--- src/rtl/mult_arbiter.sv ---
// Round-robin arbiter that shares one serial multiplier controller between two
// requesters, with a watchdog that aborts a transaction whose done never arrives.
`timescale 1ns/1ps
module mult_arbiter #(
  parameter int IDX_W   = 3,
  parameter int TIMEOUT = 128,
  parameter int CNT_W   = 8
) (
  input  logic             clk,
  input  logic             rst,
  input  logic [1:0]       req,
  input  logic [IDX_W-1:0] srcA0,
  input  logic [IDX_W-1:0] srcB0,
  input  logic [IDX_W-1:0] dst0,
  input  logic [IDX_W-1:0] srcA1,
  input  logic [IDX_W-1:0] srcB1,
  input  logic [IDX_W-1:0] dst1,
  input  logic             lr0,
  input  logic             lr1,
  input  logic             done,
  output logic             start,
  output logic [IDX_W-1:0] cfg_srcA,
  output logic [IDX_W-1:0] cfg_srcB,
  output logic [IDX_W-1:0] cfg_dst,
  output logic             cfg_lr,
  output logic [1:0]       gnt,
  output logic             busy,
  output logic [1:0]       ack,
  output logic             err,
  output logic             err_id
);

  typedef enum logic [2:0] {
    S_IDLE,
    S_ISSUE,
    S_BUSY,
    S_ACK,
    S_ERR
  } state_t;

  state_t           state;
  state_t           next_state;
  logic [CNT_W-1:0] wd_cnt;
  logic [CNT_W-1:0] wd_cnt_d;
  logic             last_gnt;
  logic             last_gnt_d;

  logic             win;
  logic             cur;
  logic             wd_expired;
  logic             grant_now;

  logic             start_d;
  logic [1:0]       gnt_d;
  logic [1:0]       ack_d;
  logic             err_d;
  logic             err_id_d;
  logic             busy_d;
  logic [IDX_W-1:0] cfg_srcA_d;
  logic [IDX_W-1:0] cfg_srcB_d;
  logic [IDX_W-1:0] cfg_dst_d;
  logic             cfg_lr_d;

  // On a tie the requester that did not win last time goes next.
  assign win        = (req == 2'b11) ? ~last_gnt : req[1];
  assign cur        = gnt[1];
  assign wd_expired = (wd_cnt == CNT_W'(TIMEOUT - 1));
  assign grant_now  = (state == S_IDLE) && (next_state == S_ISSUE);

  // State and every output are registered together so outputs never glitch.
  always_ff @(posedge clk or posedge rst) begin
    // NOTE: sequential state uses non-blocking assignments so every register
    // samples the pre-edge values, independent of statement order.
    if (rst) begin
      state    <= S_IDLE;
      wd_cnt   <= '0;
      last_gnt <= 1'b1;
      start    <= 1'b0;
      gnt      <= 2'b00;
      ack      <= 2'b00;
      err      <= 1'b0;
      err_id   <= 1'b0;
      busy     <= 1'b0;
      cfg_srcA <= '0;
      cfg_srcB <= '0;
      cfg_dst  <= '0;
      cfg_lr   <= 1'b0;
    end else begin
      state    <= next_state;
      wd_cnt   <= wd_cnt_d;
      last_gnt <= last_gnt_d;
      start    <= start_d;
      gnt      <= gnt_d;
      ack      <= ack_d;
      err      <= err_d;
      err_id   <= err_id_d;
      busy     <= busy_d;
      cfg_srcA <= cfg_srcA_d;
      cfg_srcB <= cfg_srcB_d;
      cfg_dst  <= cfg_dst_d;
      cfg_lr   <= cfg_lr_d;
    end
  end

  // A done still high from the previous job must not launch a new one.
  always_comb begin
    // NOTE: every combinational output gets a default first, so no path
    // through the case statement can leave one unassigned and infer a latch.
    next_state = state;
    unique case (state)
      S_IDLE:  if (|req && !done) next_state = S_ISSUE;
      S_ISSUE: next_state = S_BUSY;
      S_BUSY: begin
        if (done)            next_state = S_ACK;
        else if (wd_expired) next_state = S_ERR;
      end
      S_ACK:   next_state = S_IDLE;
      S_ERR:   next_state = S_IDLE;
      default: next_state = S_IDLE;
    endcase
  end

  always_comb begin
    start_d    = (next_state == S_ISSUE);
    busy_d     = (next_state != S_IDLE);
    ack_d      = (next_state == S_ACK) ? gnt : 2'b00;
    err_d      = (next_state == S_ERR);
    err_id_d   = (next_state == S_ERR) ? cur : 1'b0;
    wd_cnt_d   = (state == S_BUSY && next_state == S_BUSY) ? wd_cnt + CNT_W'(1) : '0;
    last_gnt_d = (state == S_ACK || state == S_ERR) ? cur : last_gnt;
    gnt_d      = gnt;
    cfg_srcA_d = cfg_srcA;
    cfg_srcB_d = cfg_srcB;
    cfg_dst_d  = cfg_dst;
    cfg_lr_d   = cfg_lr;
    if (grant_now) begin
      gnt_d      = {win, ~win};
      cfg_srcA_d = win ? srcA1 : srcA0;
      cfg_srcB_d = win ? srcB1 : srcB0;
      cfg_dst_d  = win ? dst1  : dst0;
      cfg_lr_d   = win ? lr1   : lr0;
    end else if (next_state == S_IDLE) begin
      gnt_d = 2'b00;
    end
  end

endmodule

--- config.mk ---
export PLATFORM = ihp-sg13g2
export DESIGN_NAME = mult_arbiter
export DESIGN_NICKNAME = d
export VERILOG_FILES = /design/src/rtl/mult_arbiter.sv
export SDC_FILE = /design/constraint.sdc
export NUM_CORES = 1
export LEC_CHECK = 0
export BUFFER_PORTS_ARGS = -buffer_cell sg13g2_buf_2
export CAP_MARGIN = 20
export CORE_MARGIN = 20
export CORE_UTILIZATION = 55
export DETAILED_ROUTE_END_ITERATION = 10
export PLACE_DENSITY = 0.95
export SYNTH_ARGS = -nofsm -noshare
export SYNTH_HDL_FRONTEND = slang
export SYNTH_SLANG_ARGS = --single-unit
--- constraint.sdc ---
create_clock -name clk -period 1.8 [get_ports clk]
set_input_delay 0 -clock clk [delete_from_list [all_inputs] [get_ports clk]]
set_output_delay 0 -clock clk [all_outputs]
set_load 0.1 [all_outputs]
* Word-level counts from Yosys, hierarchy flattened
Cells that the tools add are included.
W data, S select, Z words.
** Cells by class
- Add/sub/neg operators :: 1
- Muxes and demuxes :: 14
- Reductions and logical operators :: 10
- Bitwise gates (word level) :: 2
- Equality and inequality tests :: 10
** Operator list (number)
- $mux W3 :: 6
- $eq A3 B2 Y1 const B :: 4
- $pmux W3 S3 :: 1
- $add A8 B1 Y8 const B :: 1
- $eq A8 B7 Y1 const B :: 1
- $mux W8 :: 1
- $eq A3 B1 Y1 const B :: 2
- $eq A3 B3 Y1 const B :: 2
- $logic_not A3 Y1 :: 2
- $mux W2 :: 3
- $logic_and A1 B1 Y1 :: 3
- $mux W1 :: 3
- $reduce_bool A3 Y1 :: 1
- $eq A2 B2 Y1 const B :: 1
- $not A1 Y1 :: 2
- $reduce_bool A2 Y1 :: 1
- $reduce_or A2 Y1 :: 1
- $logic_not A1 Y1 :: 1
- $logic_or A1 B1 Y1 :: 1
** Word-level totals
- Flip-flop bits (word level) :: 30
- Logic and storage cells :: 50

* Logic depth before layout (Yosys ltp)
Gate-level depths: netlist of the first run.
- Depth in word-level cells :: 7
- Mapped depth :: 6
- Depth with buffers taken out :: 4

* Worst setup path before layout of the first run
No wires, ideal clock.
- Path kind :: register to register
- Start point :: reg, netlist name err
- End point :: reg cfg_dst[0]
- Slack :: 593 ps
- Stages on the path, launching flop included :: 6
- Arrival time :: 1091 ps
- Data required time :: 1683 ps
- Clock period less this slack :: 1207 ps
- Path through :: dfrbpq_1 or4_1 or3_1 buf_4 o21ai_1 a21o_1
** RTL lines
- end signal: assignment :: RTL line 100 : cfg_dst <= cfg_dst_d;
- end: declaration :: RTL line 24 : output logic [IDX_W-1:0] cfg_dst,

* Worst setup path after layout of the first run
- Start point :: reg state[0]
- End point :: reg cfg_srcA[2]
** On the way
- Longest elaborated chain between the ends :: 5
- Elaborated cells on any way between the ends :: 9
- Classes of those cells :: eq/ne (3); mux (4); reduce/logical (2)
** Ends and longest elaborated chain
- start: declaration :: RTL line 41 : state_t state;
- start signal: assignment :: RTL line 89 : state <= next_state;
- $mux W3 :: RTL line 115 : else if (wd_expired) next_state = S_ERR;
- $mux W3 :: RTL line 114 : if (done) next_state = S_ACK;
- $pmux W3 S3 :: RTL line 110 : unique case (state)
- $eq A3 B1 Y1 :: RTL line 68 : assign grant_now = (state == S_IDLE) && (next_state == S_ISSUE);
- $logic_and A1 B1 Y1 (*) :: RTL line 68
- end signal: assignment :: RTL line 98 : cfg_srcA <= cfg_srcA_d;
- end: declaration :: RTL line 22 : output logic [IDX_W-1:0] cfg_srcA,
Mark *: on every way between the ends. The rest lies on a longest branch, timed or not.
A chain may end at the register's enable or synchronous reset.

==> results of run 1 <==
[Yosys cell counts]
| master | n | area (um2) |
|---|---|---|
| dfrbpq_1 | 29 | 1420 |
| o21ai_1 | 23 | 209 |
| inv_1 | 14 | 76.2 |
| a21o_1 | 12 | 152 |
| nor2_1 | 9 | 65.3 |
| nand2_1 | 8 | 58.1 |
| nor3_1 | 5 | 45.4 |
| and2_1 | 4 | 36.3 |
| nand2b_1 | 4 | 36.3 |
| xor2_1 | 4 | 58.1 |
| a21oi_1 | 3 | 27.2 |
| buf_1 | 2 | 14.5 |
| buf_2 | 2 | 18.1 |
| nand3_1 | 2 | 18.1 |
| nand4_1 | 2 | 21.8 |
| nor2b_1 | 2 | 18.1 |
| or3_1 | 2 | 25.4 |
| xnor2_1 | 2 | 29.0 |
| a22oi_1 | 1 | 10.8 |
| and3_1 | 1 | 12.7 |
| and4_1 | 1 | 14.5 |
| buf_4 | 1 | 14.5 |
| buf_8 | 1 | 23.6 |
| nor2_2 | 1 | 10.9 |
| or2_1 | 1 | 9.07 |
| or4_1 | 1 | 14.5 |
[path summary, 6_finish.rpt]
kind | end | slack [ns] | depth (start not counted) | start
min | state[0] | 0.01 | 3 | done
min in group asynchronous | wd_cnt[0] | 0.11 | 2 | rst
max in group asynchronous | cfg_srcB[2] | 1.37 | 3 | rst
min reg2reg | wd_cnt[7] | 0.29 | 1 | wd_cnt[7]
max reg2reg | cfg_srcA[2] | 0.55 | 5 | state[0]
max | cfg_srcA[2] | 0.55 | 5 | state[0]
[cells in the final DEF (no fill, tap or decap)]
master	instances
a21o_1	12
xor2_1	4
nand2b_1	4
a21oi_1	3
and4_1	1
dfrbpq_1	29
or4_1	1
nand4_1	2
or3_1	2
buf_1	9
buf_2	51
xnor2_1	2
inv_1	17
and2_1	4
nand2_1	8
or2_1	1
nor3_1	5
nor2_1	9
nor2_2	1
and3_1	1
nor2b_1	2
dlygate4sd3_1	10
a22oi_1	1
o21ai_1	23
nand3_1	2
[layer usage]
layer   vias up  routed length, um  GRT usage
Metal3       39               2020     0.0921
Metal5        -                  0          0
Metal1      613                  -          -
Metal2      539               2730      0.173
Metal4        0                265    0.00482
[registers in the layout, indices dropped and copies added, names as in the netlist, 2 cells and up]
name	flops
wd_cnt	8
cfg_dst	3
cfg_srcA	3
cfg_srcB	3
ack	2
gnt	2
state	2
[power breakdown]
group / switching, uW / internal (uW) / total (uW)
sequential: 79.4 / 1130 / 1210
clock: 152 / 103 / 255
combinational: 714 / 240 / 954
total: 945 / 1470 / 2410
[through the flow]
stage | instances | total power [uW] | setup WS, ns
3_5_place_dp | 182 | 2160 | 0.617
6_report | 204 | 2410 | 0.554
5_1_grt | 204 | 2510 | 0.495
2_1_floorplan | 137 | 1970 | 0.593
3_3_place_gp | 182 | 2130 | 0.678
4_1_cts | 204 | 2420 | 0.597
[area by class of cell]
| cell class | count | area (um2) |
|---|---|---|
| timing repair buffer | 61 | 610 |
| fill | 167 | 929 |
| clock inverter | 3 | 16.3 |
| multi-input combinational | 88 | 873 |
| clock buffer | 9 | 81.6 |
| sequential | 29 | 1420 |
| inverter | 14 | 76.2 |
[worst max-delay path: cells and delay by family (launching register included)]
family,cells,cell delay [ns]
compound gates,2,0.23
simple gates,2,0.51
flops,1,0.23
buf+inv,1,0.17
[kinds of logic after synthesis]
logic type	share of synthesized area
compound gates	0.164
flops	0.582
xor+xnor	0.0357
buf+inv	0.0602
simple gates	0.158
==> impl_metrics.ini, run 1 <==
[outcome]
status = complete, no violations

[clock_tree]
ctsHoldBuffers = 10
cts_tree = built
worst_setup_hold_path_clk_slew_ns = 0.05
clock_tree.htree_level_count = 3
cts_buffer_depth = 2
cts.sink_count = 29
insertion_delay_ns = 0.23
cts_inserted_buffers = 9
clockRootBuffer = buf_2
post-cts-setup-buffers = 0
post_cts_resized = 0

[global_routing]
first_global_vias = 1200
globalRoute.totalOverflow = 0
grt_start_max_net_pins = 9
grt_first_pass_wirelength_um = 7620
global_route.usage.total = 0.0647
number_of_antenna_violations_at_the_first_check_in_global_routing = 0

[timing]
setup_tns_ns = 0
share_of_the_cycle_needed_by_the_critical_path_after_routing = 0.692
fanout_violations = 0
final_period_minus_worst_setup_slack_ns = 1.25
unrepaired_setup_endpoints_after_global_routing = no
report.final.slew_viol_count = 0
timing_hold_violations_final = 0
fin_worst_hold_slack_ns = 0.0146
clock.fmax_mhz = 802
setup_viol = 0
slew-limit-headroom = 0.902
tightestPinTransition_ns = 0.247
worst_clock_skew_ns = 0.00986

[final_layout]
final_area_um2 = 3080
final_core_utilization = 0.768
layout_area_overhead_pct = 26.1
fraction_of_final_layout_cells_with_drive_strength_greater_than_1 = 0.255
layout.nets = 228
diodes = 0

[placed_design]
port_buffers = 42
detailed_place_hpwl_um = 3790
final_wtd_congestion = 0.559
detailed_place.area_um2 = 2820

[floorplan]
tap_cells = 0
ioPinCount = 43
initial_utilization = 0.609
standard_cell_row_count = 16
core_area_um2 = 4010
chipWidth_um = 107
dieHeight_um = 107
fp.dieArea_um2 = 11400

[route]
drt.antenna.violating_nets = 0
wire_length_reported_by_the_detailed_router_um = 5020
first_pass_iters = 4
routed_wire_length_per_instance_um = 24.6
routed_via_density = 5.84
drc = 0
first_iter_violations = 48
num_vias = 1191

[logic_synthesis]
yosysSeqAreaShare = 0.582
synth-seq-cells = 29
number_of_warning_messages_in_the_yosys_log = 1
synth_area_um2 = 2440
syn_nets = 162
synth.lib_cells_used.distinct = 26
postSynthAreaPerCell_um2 = 17.8
synthCells = 137

[setup_path]
largest_driver_fanout_on_the_critical_path = 8
worst_ep_arrival_time_ns = 1.36
slowest_delay_ns = 0.28
crit_path_end_kind = flip-flop
worstPathCellList = or4_1, or3_1, buf_1, o21ai_1, a21o_1
setup.worst_path.start_class = flip-flop
worst_setup_path_category = reg -> reg
critPathRequiredTime_ns = 1.91
critical_path.slowest_cell = or4_1

[pwr]
powerDensity_nw_per_um2 = 785
worst_ir_drop_vdd_v = 0.0104
cellLeakagePower_uw = 0.0806

[run]
max-cap-violations = 0

[min_path]
min_path_type = in -> reg
Power figures use the tool's default switching activity.
==> inputs of run 2 (changes only) <==
--- a/config.mk
+++ b/config.mk
@@ -5,12 +5,13 @@
 export SDC_FILE = /design/constraint.sdc
 export NUM_CORES = 1
 export LEC_CHECK = 0
+export ABC_AREA = 1
 export BUFFER_PORTS_ARGS = -buffer_cell sg13g2_buf_2
 export CAP_MARGIN = 20
 export CORE_MARGIN = 20
-export CORE_UTILIZATION = 55
+export CORE_UTILIZATION = 50
 export DETAILED_ROUTE_END_ITERATION = 10
-export PLACE_DENSITY = 0.95
+export PLACE_DENSITY = 0.92
 export SYNTH_ARGS = -nofsm -noshare
 export SYNTH_HDL_FRONTEND = slang
 export SYNTH_SLANG_ARGS = --single-unit
==> constraint.sdc (replaced) <==
create_clock -name clk -period 1.2 [get_ports clk]
set_input_delay 0 -clock clk [delete_from_list [all_inputs] [get_ports clk]]
set_output_delay 0 -clock clk [all_outputs]
set_load 0.1 [all_outputs]
==> run 2 against run 1 <==
Via count rose by 2.8%. Combinational power rose by 47%. Critical path depth rose by 1. Final cell count rose by 4.4%. Clock skew fell by 0.0020 ns. Highest routed layer unchanged.
==> impl_metrics.ini, run 2 <==
[floorplan]
tap_cells = 0
chipWidth_um = 107
standard_cell_row_count = 17
fp.dieArea_um2 = 11500
ioPinCount = 43
core_area_um2 = 4290
initial_utilization = 0.526
dieHeight_um = 107

[route]
drt-metal2-wl_um = 2990
drt.antenna.violating_nets = 0
routed_via_density = 5.75
routed_wire_length_per_instance_um = 26.0
first_iter_violations = 120
wl_metal4_um = 364
num_vias = 1224
drc = 0
wire_length_reported_by_the_detailed_router_um = 5540
wl_metal3_um = 2190
first_pass_iters = 4

[final_layout]
finalNonFillerCells = 213
diodes = 0
fraction_of_final_layout_cells_with_drive_strength_greater_than_1 = 0.286
commonest_non_fill_non_tap_cells_in_the_layout = buf_2 (54), dfrbpq_1 (29), inv_1 (28), dlygate4sd3_1 (21), o21ai_1 (15)
layout_area_overhead_pct = 41.3
final.fill_count = 176
layout_commonest_cell = buf_2
registers.top_by_ff_count = wd_cnt
layout.nets = 237
largest_reg_flops = 8

[outcome]
status = complete, no violations

[placed_design]
final_wtd_congestion = 0.580
detailed_place_hpwl_um = 3680
placed_cells_incl_taps = 173
port_buffers = 42

[global_routing]
grt_use_metal4 = 0.00696
grt_first_pass_wirelength_um = 8250
grt-busiest-layer = Metal2
grt_start_max_net_pins = 9
number_of_antenna_violations_at_the_first_check_in_global_routing = 0
grtUsagemetal2 = 0.195
globalRoute.totalOverflow = 0
first_global_vias = 1168
global_route.usage.total = 0.0699
use_metal3 = 0.0921

[logic_synthesis]
top_area_cell_type_share_of_the_netlist_area = 0.630
synth_commonest_cells = dfrbpq_1 (29), inv_1 (25), o21ai_1 (15)
synth-seq-cells = 29
yosysSeqAreaShare = 0.630
synth_area_um2 = 2260
synth.lib_cells_used.distinct = 20
number_of_warning_messages_in_the_yosys_log = 1
synth_top_flop_cell = dfrbpq_1
synthCells = 125
syn_nets = 150
synth_area_leader_cell = dfrbpq_1
synthTopCellsByArea = dfrbpq_1 (63%), inv_1 (6.0%), o21ai_1 (6.0%)
synthMostInstantiatedCell = dfrbpq_1
postSynthAreaPerCell_um2 = 18.1

[pwr]
internal_power_uw = 2180
p_sw_frac = 0.391
seqPwrFrac = 0.503
share_comb_of_total_power = 0.390
clock_power_share = 0.106
netSwitchingPower_uw = 1400
worst_ir_drop_vdd_v = 0.0158
cellLeakagePower_uw = 0.0947
report.power.total_uw = 3580
powerDensity_nw_per_um2 = 1120

[setup_path]
worst_ep_arrival_time_ns = 1.27
largest_driver_fanout_on_the_critical_path = 5
crit_path_end_kind = flip-flop
reg2reg_from = wd_cnt[0]
critPathRequiredTime_ns = 1.31
setup_slack_of_the_most_critical_reg_to_reg_path_ns = 0.04
worstRegToRegCells = 6
setup.worst_path.start_class = flip-flop
worst_setup_path_category = reg -> reg
reg2reg_to = wd_cnt[7]

[clock_tree]
insertion_delay_ns = 0.22
cts_inserted_buffers = 9
clock_tree.htree_level_count = 3
worst_setup_hold_path_clk_slew_ns = 0.05
clockRootBuffer = buf_2
cts_tree = built
cts.sink_count = 29
cts_buffer_depth = 2

[min_path]
min_path_type = in -> async

[run]
max-cap-violations = 0

[timing]
clock.fmax_mhz = 862
tightestPinTransition_ns = 0.248
fanout_violations = 0
setup_tns_ns = 0
final_period_minus_worst_setup_slack_ns = 1.16
report.final.slew_viol_count = 0
share_of_the_cycle_needed_by_the_critical_path_after_routing = 0.967
timing_hold_violations_final = 0
worst_clock_skew_ns = 0.00787
slew-limit-headroom = 0.901
setup_viol = 0
-- run 2: worst max-delay path, stage by stage, from the launching register on --
cell	delay, ns
dfrbpq_1	0.24
nand3_1	0.15
nor3_2	0.19
nand4_1	0.18
nand4_1	0.12
buf_4	0.13
nor2b_1	0.03
-- run 2: how the worst max path moves through the flow --
| stage | to | from | slack [ns] | depth (start not counted) |
|---|---|---|---|---|
| 6_report | wd_cnt[7] | wd_cnt[0] | 0.04 | 6 |
| 5_1_grt | cfg_srcA[0] | err | -0.06 | 6 |
| 4_1_cts | cfg_srcB[2] | err | 0.03 | 6 |
| 3_5_place_dp | wd_cnt[4] | state[1] | -0.03 | 5 |
| 3_3_place_gp | cfg_dst[1] | err | 0.1 | 6 |
| 2_1_floorplan | cfg_dst[1] | err | 0.008 | 5 |
-- run 2: area by class of cell --
class	instances	area, um2	share of cell area
Clock buffer	9	81.6	0.0256
Clock inverter	3	16.3	0.00512
Inverter	25	136	0.0427
Multi-Input combinational cell	68	675	0.212
Sequential cell	29	1420	0.445
Timing Repair Buffer	79	860	0.270
-- run 2: cells by family (layout without fill, tap and decap cells) --
kind of cell / Yosys count / in the layout / share of synthesized area
buffers and inverters: 28 / 116 / 0.0716
xor gates and xnor gates: 5 / 5 / 0.0322
DFF: 29 / 29 / 0.630
AOI/OAI and AO/OA: 28 / 28 / 0.121
and+or+nand+nor: 35 / 35 / 0.146
-- run 2: power groups by stage --
| stage | clock network, uW | registers, uW | logic (uW) |
|---|---|---|---|
| detailed placement | 0 | 1810 | 1310 |
| finish | 380 | 1800 | 1400 |
| global placement | 0 | 1800 | 1280 |
| CTS | 382 | 1800 | 1370 |
| global route | 418 | 1820 | 1470 |
| floorplan | 0 | 2530 | 294 |
-- run 2: timing repair --
item,CTS,global route
gates resized for setup,0,2
hold buffers,20,1
pin swaps,1,4
setup endpoints to repair,8,15
hold endpoints to repair,11,1
setup buffers,2,5
-- run 2: through the flow --
step	worst slack, ns	area (um2)	hold WS, ns	util
after floorplan	0.00793	2260	0.110	-
after detailed placement	-0.0281	2680	0.182	0.626
after global placement	0.0972	2680	0.175	0.626
after CTS	0.0322	3130	0.000193	0.730
after global routing	-0.0601	3190	0.0830	0.744
final	0.0395	3190	0.0876	0.744
-- run 2: layer usage --
layer   vias to the layer above  part of all wire
Metal5                        -                 0
Metal4                        0             0.066
Metal3                       60              0.39
Metal2                      562              0.54
Metal1                      602                 -
